**config.mk**
```make
export PLATFORM = asap7
export DESIGN_NAME = cell_extremum
export DESIGN_NICKNAME = d
export VERILOG_FILES = /design/src/rtl/cell_extremum.sv
export SDC_FILE = /design/constraint.sdc
export NUM_CORES = 1
export LEC_CHECK = 0
export BUFFER_PORTS_ARGS = -buffer_cell BUFx3_ASAP7_75t_R
export CAP_MARGIN = 0
export CORE_MARGIN = 2.5
export CORE_UTILIZATION = 53
export CORNER = BC
export CTS_CLUSTER_DIAMETER = 30
export DETAILED_ROUTE_END_ITERATION = 10
export GPL_TIMING_DRIVEN = 0
export PLACE_DENSITY = 0.78
export SYNTH_ARGS = -nofsm -noshare
export SYNTH_HDL_FRONTEND = slang
export SYNTH_SLANG_ARGS = --single-unit
```
**constraint.sdc**
```tcl
# times in ps, capacitances in fF
create_clock -name clkn -period 230 [get_ports clkn]
set_clock_uncertainty 5 [all_clocks]
set_input_delay 46 -clock clkn [delete_from_list [all_inputs] [get_ports clkn]]
set_output_delay 46 -clock clkn [all_outputs]
set_load 3 [all_outputs]
```
**src/rtl/cell_extremum.sv**
```systemverilog
// Streaming per-channel max/min reducer: one result per cell of CELL_LEN valid samples.
// Optional winner-index output is enabled by defining CELL_EXTREMUM_INDEX_EN.
module cell_extremum #(
  parameter int unsigned CHANNELS = 3,
  parameter int unsigned CH_WIDTH = 8,
  parameter int unsigned CELL_LEN = 24
) (
  input  logic                           clkn,
  input  logic                           reset,
  input  logic                           mode,
  input  logic                           clear,
  input  logic                           valid_in,
  input  logic [CHANNELS*CH_WIDTH-1:0]   data_in,
  output logic                           valid_out,
  output logic [CHANNELS*CH_WIDTH-1:0]   data_out,
  output logic                           busy
`ifdef CELL_EXTREMUM_INDEX_EN
  ,
  output logic [CHANNELS*$clog2(CELL_LEN)-1:0] index_out
`endif
);

  localparam int unsigned DW = CHANNELS * CH_WIDTH;
  localparam int unsigned IW = $clog2(CELL_LEN);
  localparam logic [IW-1:0] LAST = IW'(CELL_LEN - 1);

  logic [IW-1:0] r_cnt;
  logic [DW-1:0] r_acc;
  logic          r_mode;
  logic          r_valid_out;
  logic [DW-1:0] r_data_out;
  logic          r_busy;

  logic          w_first;
  logic          w_last;
  logic          w_mode;
  logic [DW-1:0] w_comb;
  logic [IW-1:0] w_cnt_nxt;

`ifdef CELL_EXTREMUM_INDEX_EN
  logic [CHANNELS*IW-1:0] r_idx;
  logic [CHANNELS*IW-1:0] r_index_out;
  logic [CHANNELS*IW-1:0] w_idx;
`endif

  // A clear turns the concurrent sample into sample 0 and blocks completion.
  assign w_first = clear || (r_cnt == '0);
  assign w_last  = !clear && (r_cnt == LAST);
  assign w_mode  = w_first ? mode : r_mode;

  for (genvar c = 0; c < CHANNELS; c++) begin : g_ch
    logic [CH_WIDTH-1:0] w_d;
    logic [CH_WIDTH-1:0] w_a;
    logic                w_take;

    assign w_d    = data_in[c*CH_WIDTH +: CH_WIDTH];
    assign w_a    = r_acc[c*CH_WIDTH +: CH_WIDTH];
    // Strict compare keeps the earliest sample on ties.
    assign w_take = w_first || (w_mode ? (w_d < w_a) : (w_d > w_a));
    assign w_comb[c*CH_WIDTH +: CH_WIDTH] = w_take ? w_d : w_a;
`ifdef CELL_EXTREMUM_INDEX_EN
    assign w_idx[c*IW +: IW] = w_first ? '0 : (w_take ? r_cnt : r_idx[c*IW +: IW]);
`endif
  end

  always_comb begin
    w_cnt_nxt = r_cnt;
    if (valid_in) begin
      if (w_first)     w_cnt_nxt = IW'(1);
      else if (w_last) w_cnt_nxt = '0;
      else             w_cnt_nxt = r_cnt + IW'(1);
    end else if (clear) begin
      w_cnt_nxt = '0;
    end
  end

  always_ff @(negedge clkn) begin
    if (reset) begin
      r_cnt       <= '0;
      r_acc       <= '0;
      r_mode      <= 1'b0;
      r_valid_out <= 1'b0;
      r_data_out  <= '0;
      r_busy      <= 1'b0;
`ifdef CELL_EXTREMUM_INDEX_EN
      r_idx       <= '0;
      r_index_out <= '0;
`endif
    end else begin
      r_valid_out <= 1'b0;
      r_cnt       <= w_cnt_nxt;
      r_busy      <= (w_cnt_nxt != '0);
      if (valid_in) begin
        if (w_last) begin
          r_valid_out <= 1'b1;
          r_data_out  <= w_comb;
`ifdef CELL_EXTREMUM_INDEX_EN
          r_index_out <= w_idx;
`endif
        end else begin
          r_acc  <= w_comb;
          r_mode <= w_mode;
`ifdef CELL_EXTREMUM_INDEX_EN
          r_idx  <= w_idx;
`endif
        end
      end
    end
  end

  assign valid_out = r_valid_out;
  assign data_out  = r_data_out;
  assign busy      = r_busy;
`ifdef CELL_EXTREMUM_INDEX_EN
  assign index_out = r_index_out;
`endif

endmodule
```
# [After elaboration in Yosys (flattened, before gate mapping)]
# Index checks and enable logic that the tools add are counted.
[totals] input_bits=29 output_inout_bits=26 ff_bits=56 elab_cells=39
[classes] bitwise=2 mux=12 n_addsub=1 magnitude_cmp=6 reduce_logical=11 eq_ne=1
[ops] cell="8-bit greater-than comparator" count=3
[ops] cell="8-bit less-than comparator" count=3
[ops] cell="8-bit 2-to-1 mux" count=3
[ops] cell="5-bit 2-to-1 mux" count=4
[ops] cell="5-bit by 1-bit adder with 5-bit output, second input constant" count=1
[ops] cell="5-bit equality test, second input constant" count=1
[ops] cell="5-bit zero test" count=1
[ops] cell="1-bit 2-to-1 mux" count=5
[ops] cell="5-bit nonzero test" count=1
[ops] cell="1-bit logical OR" count=4
[ops] cell="2-bit AND reduction" count=2
[ops] cell="1-bit inverter" count=2
[ops] cell="2-bit OR reduction" count=1
[ops] cell="1-bit logical AND" count=1
[ops] cell="1-bit zero test" count=1

# [Longest topological paths before layout]
# Gate-level depths: netlist of the first run.
[depth] ltp_word=6 mapped_depth=7 depth_no_buf=6

==> key figures, run 1 <==
Critical path
  • Reg2Reg Depth: 7
  • Critical Path Sink Type: register
  • WP data arrival: about 220 ps
  • Worst EP required: 145 ps
  • Startpoint types: input port
  • R2R Path End: data_out[10]
  • Critical path class: in -> reg
  • Max FO, Critical Path: 5
  • Reg2reg setup slack: -29 ps
  • FF-to-FF Start: r_cnt[0]

Synth
  • Post-Syn Instances: ~440
  • Yosys top cell by area: DFFLQNx1
  • Cell with the most instances after synthesis: INVx1
  • Ranking of synthesized cells by area: DFFLQNx1 (29%), OA31x2 (9.2%), OR4x1 (8.2%)
  • Synth Register Bits: 56
  • Seq/Total Area, Yosys: 28.6%
  • Syn Nets: roughly 470
  • Post-synth top cells: INVx1 (59), DFFLQNx1 (56), OR4x1 (46)
  • Yosys top cell area share: between 20% and 30%
  • Mapped Avg Cell Area: ~0.13 um2
  • Ys async rst share: 0%
  • Post-synth top flop: DFFLQNx1
  • Post-synthesis cell area: 57.1 um2
  • Yosys warnings: 1
  • Synth unique cells: 35

Flow run
  • # Max-Cap Violations: 0

Outcome
  • Failing checks: negative setup slack
  • Status: complete, but fails checks

Layout
  • Area grow syn2layout: 28.1%
  • Multi-input gate area: approximately 35 um2
  • Filler cells: around 530
  • Reg area: between 15 and 20 um2
  • Post-route cell area: ~73 um2
  • Share of cells above drive strength 1: between 50% and 60%
  • Final Non-Filler Cells: approximately 630
  • Nets: between 500 and 600
  • Ant diodes: 0

STA
  • Slew Limit Headroom: a little under nine tenths
  • Setup TNS: -4795 ps
  • Max-slew violation count: 0
  • Worst setup margin: -77.0 ps
  • RSZ-0062 raised after global routing: yes
  • Worst hold slack: roughly 48 ps
  • Worst slew pin tran: about 47 ps
  • Setup violators final: 78
  • Final hold vios: 0

Clocking
  • Clock latency at the later pin of the worst-skew pair: about 46 ps
  • CTS tree: built
  • # H-tree levels: 2
  • Clock root buffer master: BUFx2
  • Reg clk slew, reported paths: between 30 and 40 ps
  • CTS Buf Count: 5
  • Hold-fix buffers, CTS: 0
  • Clock tree buffer depth: 2
  • Clk sink count: 56

Detailed routing
  • Vias/cell: 7.41
  • DRC viols: 0
  • Vias: 4,661
  • First-pass DRT Iterations: 4
  • Initial DRC Count: 90
  • Final WL: around 1400 um
  • Antenna Violating Nets Remaining: 0
  • WL/cell: approximately 2.2 um

Min path
  • Min-Delay Startpoint: r_mode
  • Hold depth: 1
  • Hold endpoint: r_mode
  • Worst min path class: reg -> reg

Global route
  • Total grt overflow: 0
  • Largest net degree at the start of global routing: 17
  • GRT M4 Usage: under 10%
  • First-pass GRT wire length: ~2200 um
  • M3 Usage GRT: approximately 14%
  • Vias in the first global route: 4,290
  • Busiest layer in global routing: M2
  • GR Util M2: 15.2%
  • All-layer global routing usage: 7.06%

Placed design
  • Dpl cell area: about 65 um2
  • Hpwl dp: just under 1000 um
  • Port Buffers: 53
  • Dpl cells: about 570
  • GPL Wtd Cong: 0.586

Power and ir drop
  • Max IR drop VDD: approximately 4300 uV
  • Pleak: ~53 nW
  • Pwr Density: about 11,000 nW/um2
  • Overall Power: ~0.83 mW

Floorplanning
  • Core box area: 103 um2
  • Starting Density: a little under three fifths
  • Num ports: between 50 and 60
  • Die height: 15.4 um
  • Row count: 37
  • Die W: approximately 15 um
  • Die ar.: 237 um2
==> through the flow <==
step	worst slack (ps)	utilization (%)
after floorplan	-104	-
after global placement	-134	63.0
after detailed placement	-135	63.0
after CTS	-75.3	70.0
after global routing	-75.8	71.0
final	-77.0	71.0
==> layer usage <==
metal / vias up / wire length [um]
M7: - / 0
M2: 2476 / 506
M5: 0 / 65
M6: 0 / 0
M3: 311 / 680
M1: 1829 / -
M4: 45 / 149
==> placed cells by master, fill, tap and decap left out, drive strengths merged <==
master,instances
AOI22,3
OR5,6
MAJ,1
AO31,3
AND3,3
AOI211,7
OA22,1
OAI21,6
AND5,1
NAND2,28
XNOR2,20
OA211,30
AOI21,7
INV,61
NOR2,12
DFFLQN,56
OA21,29
BUF,148
AND2,10
OR4,57
AO22,2
AO21,3
OR2,3
OR3,7
OA31,24
AND4,27
==> where the power goes <==
part           internal, mW  switching, mW
logic                 0.134          0.111
registers             0.376         0.0151
clock network        0.0678          0.122
total                 0.578          0.248
==> cells by family after synthesis <==
logic type               after synthesis  share of synthesized area, %
AO/OA/AOI/OAI                        115                          28.5
adder cells (fa/ha/maj)                1                         0.230
XOR/XNOR                              20                          5.80
flip-flops                            56                          28.6
AND/OR/NAND/NOR                      154                          26.9
buffers and inverters                 92                          9.96
==> repair_timing <==
action | 4_1_cts | 5_1_grt
setup endpoints to repair | 76 | 76
setup buffers | 43 | 6
pin swaps | 59 | 39
gates cloned | 6 | 1
gates resized for setup | 47 | 11
==> final cells by class <==
| class | instances | share of cell area [%] |
|---|---|---|
| plain buffers | 32 | 5.68 |
| clock buffers | 7 | 0.917 |
| clock inverters | 1 | 0.0997 |
| inverters | 60 | 3.89 |
| multi-input cells | 290 | 48.3 |
| flip-flops and latches | 56 | 22.3 |
| well taps | 74 | 2.95 |
| repair buffers | 109 | 15.8 |
==> worst max-delay path, stage by stage <==
cell and delay [ps]:
BUFx3 13, XNOR2x2 26, OR4x1 31, AO21x2 25, AO31x2 22, BUFx6f 16
OR4x1 27, AND4x1 13
==> registers in the layout, indices dropped and copies added, names as in the netlist <==
| signal | cells |
|---|---|
| busy | 1 |
| data_out | 24 |
| r_acc | 24 |
| r_cnt | 5 |
| r_mode | 1 |
| valid_out | 1 |
==> how the worst max path moves through the flow <==
stage | cells after the start | slack, ps | to | from
2_1_floorplan | 7 | -104 | data_out[14] | data_in[12]
3_3_place_gp | 8 | -134 | data_out[16] | data_in[16]
3_5_place_dp | 8 | -135 | data_out[16] | data_in[22]
4_1_cts | 8 | -75 | data_out[8] | data_in[12]
5_1_grt | 8 | -76 | data_out[8] | data_in[12]
6_report | 8 | -77 | data_out[8] | data_in[11]
(Power assumes the default switching activity.)
==> inputs of run 2 (changes only) <==
ABC_AREA = 1   (was default)
==> run 2 against run 1 <==
Net effect:
- the run still ends with negative setup slack unresolved
- die area increased by 1.2%
- area after synthesis increased by 1.8%
- clock power increased by 17%
- clock-buffer cell count unchanged
- synthesized cell count increased by 11%
- combinational power increased by 37%
- cell area decreased by 0.12%
- sequential power increased by 3%
- global-route usage decreased by 0.98 points
- sequential share of layout area about the same
- critical path depth increased by 3
- highest routed layer unchanged
==> key figures, run 2 <==
Placed design
  • GPL Wtd Cong: 0.545 (-7.0%)
  • Dpl cell area: 65.6 um2 (+0.92%)
  • Hpwl dp: 940 um (-3.1%)
  • Port Buffers: 53 (unchanged)

Detailed routing
  • Initial DRC Count: 57 (-37%)
  • Vias/cell: 6.60 (-11%)
  • DR WL M3: 615 um (-9.6%)
  • DRC viols: 0 (unchanged)
  • Wire length on M4: 106 um (-29%)
  • WL M2: 431 um (-15%)
  • Vias: 4,275 (-8.3%)
  • WL/cell: 1.86 um (-16%)
  • Antenna Violating Nets Remaining: 0 (unchanged)
  • First-pass DRT Iterations: 3 (-1)
  • Final WL: 1210 um (-14%)

Min path
  • Worst min path class: reg -> reg
  • Min-Delay Startpoint: data_out[6]

Floorplanning
  • Core box area: 107 um2 (+3.8%)
  • Starting Density: 54.4% (-1.0 points)
  • Num ports: 55 (unchanged)
  • Die height: 15.5 um (+0.60%)
  • Die W: 15.5 um (+0.60%)
  • Die ar.: 239 um2 (+1.2%)
  • Row count: 38 (+2.7%)

Synth
  • Synth unique cells: 25 (-29%)
  • Yosys top cell by area: DFFLQNx1
  • Post-synthesis cell area: 58.1 um2 (+1.8%)
  • Yosys top cell area share: 28.1% (-0.51 points)
  • Mapped Avg Cell Area: 0.120 um2 (-8.2%)
  • Cell with the most instances after synthesis: INVx1
  • Simple-Gate Fraction of Synth Area: 26.6% (-0.33 points)
  • Post-synth top flop: DFFLQNx1
  • Ys async rst share: 0% (unchanged)
  • Yosys warnings: 1 (unchanged)
  • Syn Nets: 515 (+10%)
  • Largest family of logic cells by synthesized area: compound AO/OA/AOI/OAI gates
  • Xor-xnor portion of the synthesized cell area: 4.69% (-1.1 points)
  • Seq/Total Area, Yosys: 28.1% (-0.51 points)
  • Adder-Cell Fraction of Synth Area: 0.677% (+0.45 points)
  • Ranking of synthesized cells by area: DFFLQNx1 (28%), AOI21x1 (13%), OAI21x1 (8.4%)
  • Compound-Gate Fraction of Synth Area: 30.5% (+2.0 points)
  • Post-synth top cells: INVx1 (78), AOI21x1 (64), DFFLQNx1 (56)
  • Post-Syn Instances: 486 (+11%)
  • Synth Register Bits: 56 (unchanged)

Layout
  • Filler cells: 551 (+3.2%)
  • Reg area: 16.3 um2 (unchanged)
  • Ant diodes: 0 (unchanged)
  • Post-route cell area: 73.0 um2 (-0.12%)
  • Share of cells above drive strength 1: 33.6% (-19 points)
  • Nets: 600 (+2.9%)
  • Commonest non-fill, non-tap cell in the layout: INVx1
  • Layout Utilization: 68.3% (-2.7 points)
  • Highest-count cells in the layout ignoring fill and taps: INVx1 (74), AOI21x1 (64), BUFx3 (63), DFFLQNx1 (56), AO21x1 (50)
  • Area grow syn2layout: 25.6%
  • Multi-input gate area: 39.4 um2 (+12%)

Clocking
  • Reg clk slew, reported paths: 33 ps (about the same)
  • Clock root buffer master: BUFx2
  • CTS Buf Count: 5 (unchanged)
  • Clock latency at the later pin of the worst-skew pair: 46 ps (about the same)
  • Clk sink count: 56 (unchanged)
  • # H-tree levels: 2 (unchanged)
  • Clock tree buffer depth: 2 (unchanged)
  • CTS tree: built

STA
  • Max-slew violation count: 0 (unchanged)
  • Final hold vios: 0 (unchanged)
  • Worst setup margin: -60.1 ps (+16.9 ps)
  • Worst slew pin tran: 61.2 ps (+13.8 ps)
  • Slew Limit Headroom: 80.9% (-4.3 points)
  • Setup violators final: 78 (unchanged)
  • RSZ-0062 raised after global routing: yes

Critical path
  • Slowest cell on the critical path: XNOR2x2
  • Crit-path leading delay family: simple AND/OR/NAND/NOR gates
  • Worst Path Buf+Inv: 2 (unchanged)
  • Startpoint types: input port
  • Critical Path Sink Type: register
  • WP data arrival: 203 ps (-18 ps)
  • Critical path class: in -> reg
  • Critical Path Max Stage Delay: 28 ps (-3 ps)
  • Max FO, Critical Path: 5 (unchanged)
  • Crit-path cells: BUFx12f -> XNOR2x2 -> NOR2x2 -> NAND3x2 -> NOR2x1 -> NOR2x2 -> NAND2x2 -> BUFx6f -> NAND3x2 -> NAND2x2 -> AOI21x1
  • Worst EP required: 143 ps (about the same)
  • FF-to-FF Start: r_acc[7]
  • Crit path from: data_in[6]

Global route
  • Vias in the first global route: 4,139 (-3.5%)
  • Busiest layer in global routing: M2
  • First-pass GRT wire length: 1980 um (-8.4%)
  • All-layer global routing usage: 6.08% (-0.98 points)
  • Total grt overflow: 0 (unchanged)
  • M3 Usage GRT: 12.6% (-1.6 points)
  • GRT M4 Usage: 2.07% (-0.45 points)
  • GR Util M2: 12.8% (-2.4 points)
  • Largest net degree at the start of global routing: 18 (+1)

Flow run
  • # Max-Cap Violations: 0 (unchanged)

Power and ir drop
  • Pleak: 47.2 nW (-11%)
  • Switching part of the total: 36.3% (+6.3 points)
  • Sequential Power Share: 41.8% (-5.5 points)
  • Clock share of power: 23.2% (+0.2 points)
  • NetSw: 0.348 mW (+40%)
  • Max IR drop VDD: 5430 uV (+26%)
  • Internal: 0.610 mW (+5.6%)
  • Pwr Density: 13,100 nW/um2 (+16%)
  • Comb pwr share: 35.0% (+5.3 points)

Outcome
  • Failing checks: negative setup slack
  • Status: complete, but fails checks
-- run 2: final cells by class --
type | count | share of cell area (%)
Sequential cell | 56 | 22.4
Clock buffer | 7 | 1.20
Buffer | 22 | 2.52
Multi-Input combinational cell | 326 | 54.0
Tap cell | 76 | 3.03
Timing Repair Buffer | 77 | 11.4
Inverter | 83 | 5.37
Clock inverter | 1 | 0.140
-- run 2: path summary, 6_finish.rpt --
path	end	slack, ps	cells past startpoint
worst max register to register	data_out[5]	0.1	10
worst min-delay path	data_out[6]	45	2
worst max-delay path	data_out[7]	-60	11
worst min register to register	data_out[6]	45	2
-- run 2: power by group through the flow --
stage	Combinational [mW]	Clock, mW	Sequential, mW
floorplan	0.236	0	0.407
global placement	0.276	0	0.409
detailed placement	0.279	0	0.410
CTS	0.325	0.224	0.400
global route	0.349	0.236	0.403
finish	0.335	0.222	0.401
-- run 2: worst min-delay path, delay by kind of cell (launching register included) --
family	cells	cell delay [ps]
DFF	1	44
AOI/OAI and AO/OA	2	22
-- run 2: kinds of logic (layout without fill, tap and decap cells) --
group,count (synthesis),in the layout
compound gates,164,164
xor+xnor,17,17
fa+ha+maj,3,3
buf+inv,105,190
flops,56,56
simple gates,141,142
-- run 2: what timing repair did --
item                                    CTS  global route
endpoints found under the setup margin   78            78
setup buffers                            18             6
pin swaps                                68            20
gates cloned                              1             0
resized for setup                        56            10
hold buffers                              0             0
endpoints found under the hold margin     0             0
-- run 2: metal layers --
metal  share of wire [%]  vias to the layer above
M1                     -                     1722
M2                    36                     2326
M3                    51                      189
M4                   8.8                       38
M5                   4.4                        0
M6                     0                        0
M7                     0                        -
-- run 2: metrics by stage --
| stage | hold slack (ps) | total power [mW] | setup WS [ps] | cells | TNS [ps] |
|---|---|---|---|---|---|
| after floorplan | 45.5 | 0.643 | -88.1 | 486 | -4496 |
| after global placement | 46.5 | 0.685 | -117 | 615 | -5968 |
| after detailed placement | 46.6 | 0.689 | -118 | 615 | -6078 |
| after CTS | 44.8 | 0.949 | -58.4 | 642 | -4029 |
| after global routing | 47.2 | 0.988 | -63.2 | 648 | -4451 |
| final | 44.9 | 0.958 | -60.1 | 648 | -4154 |
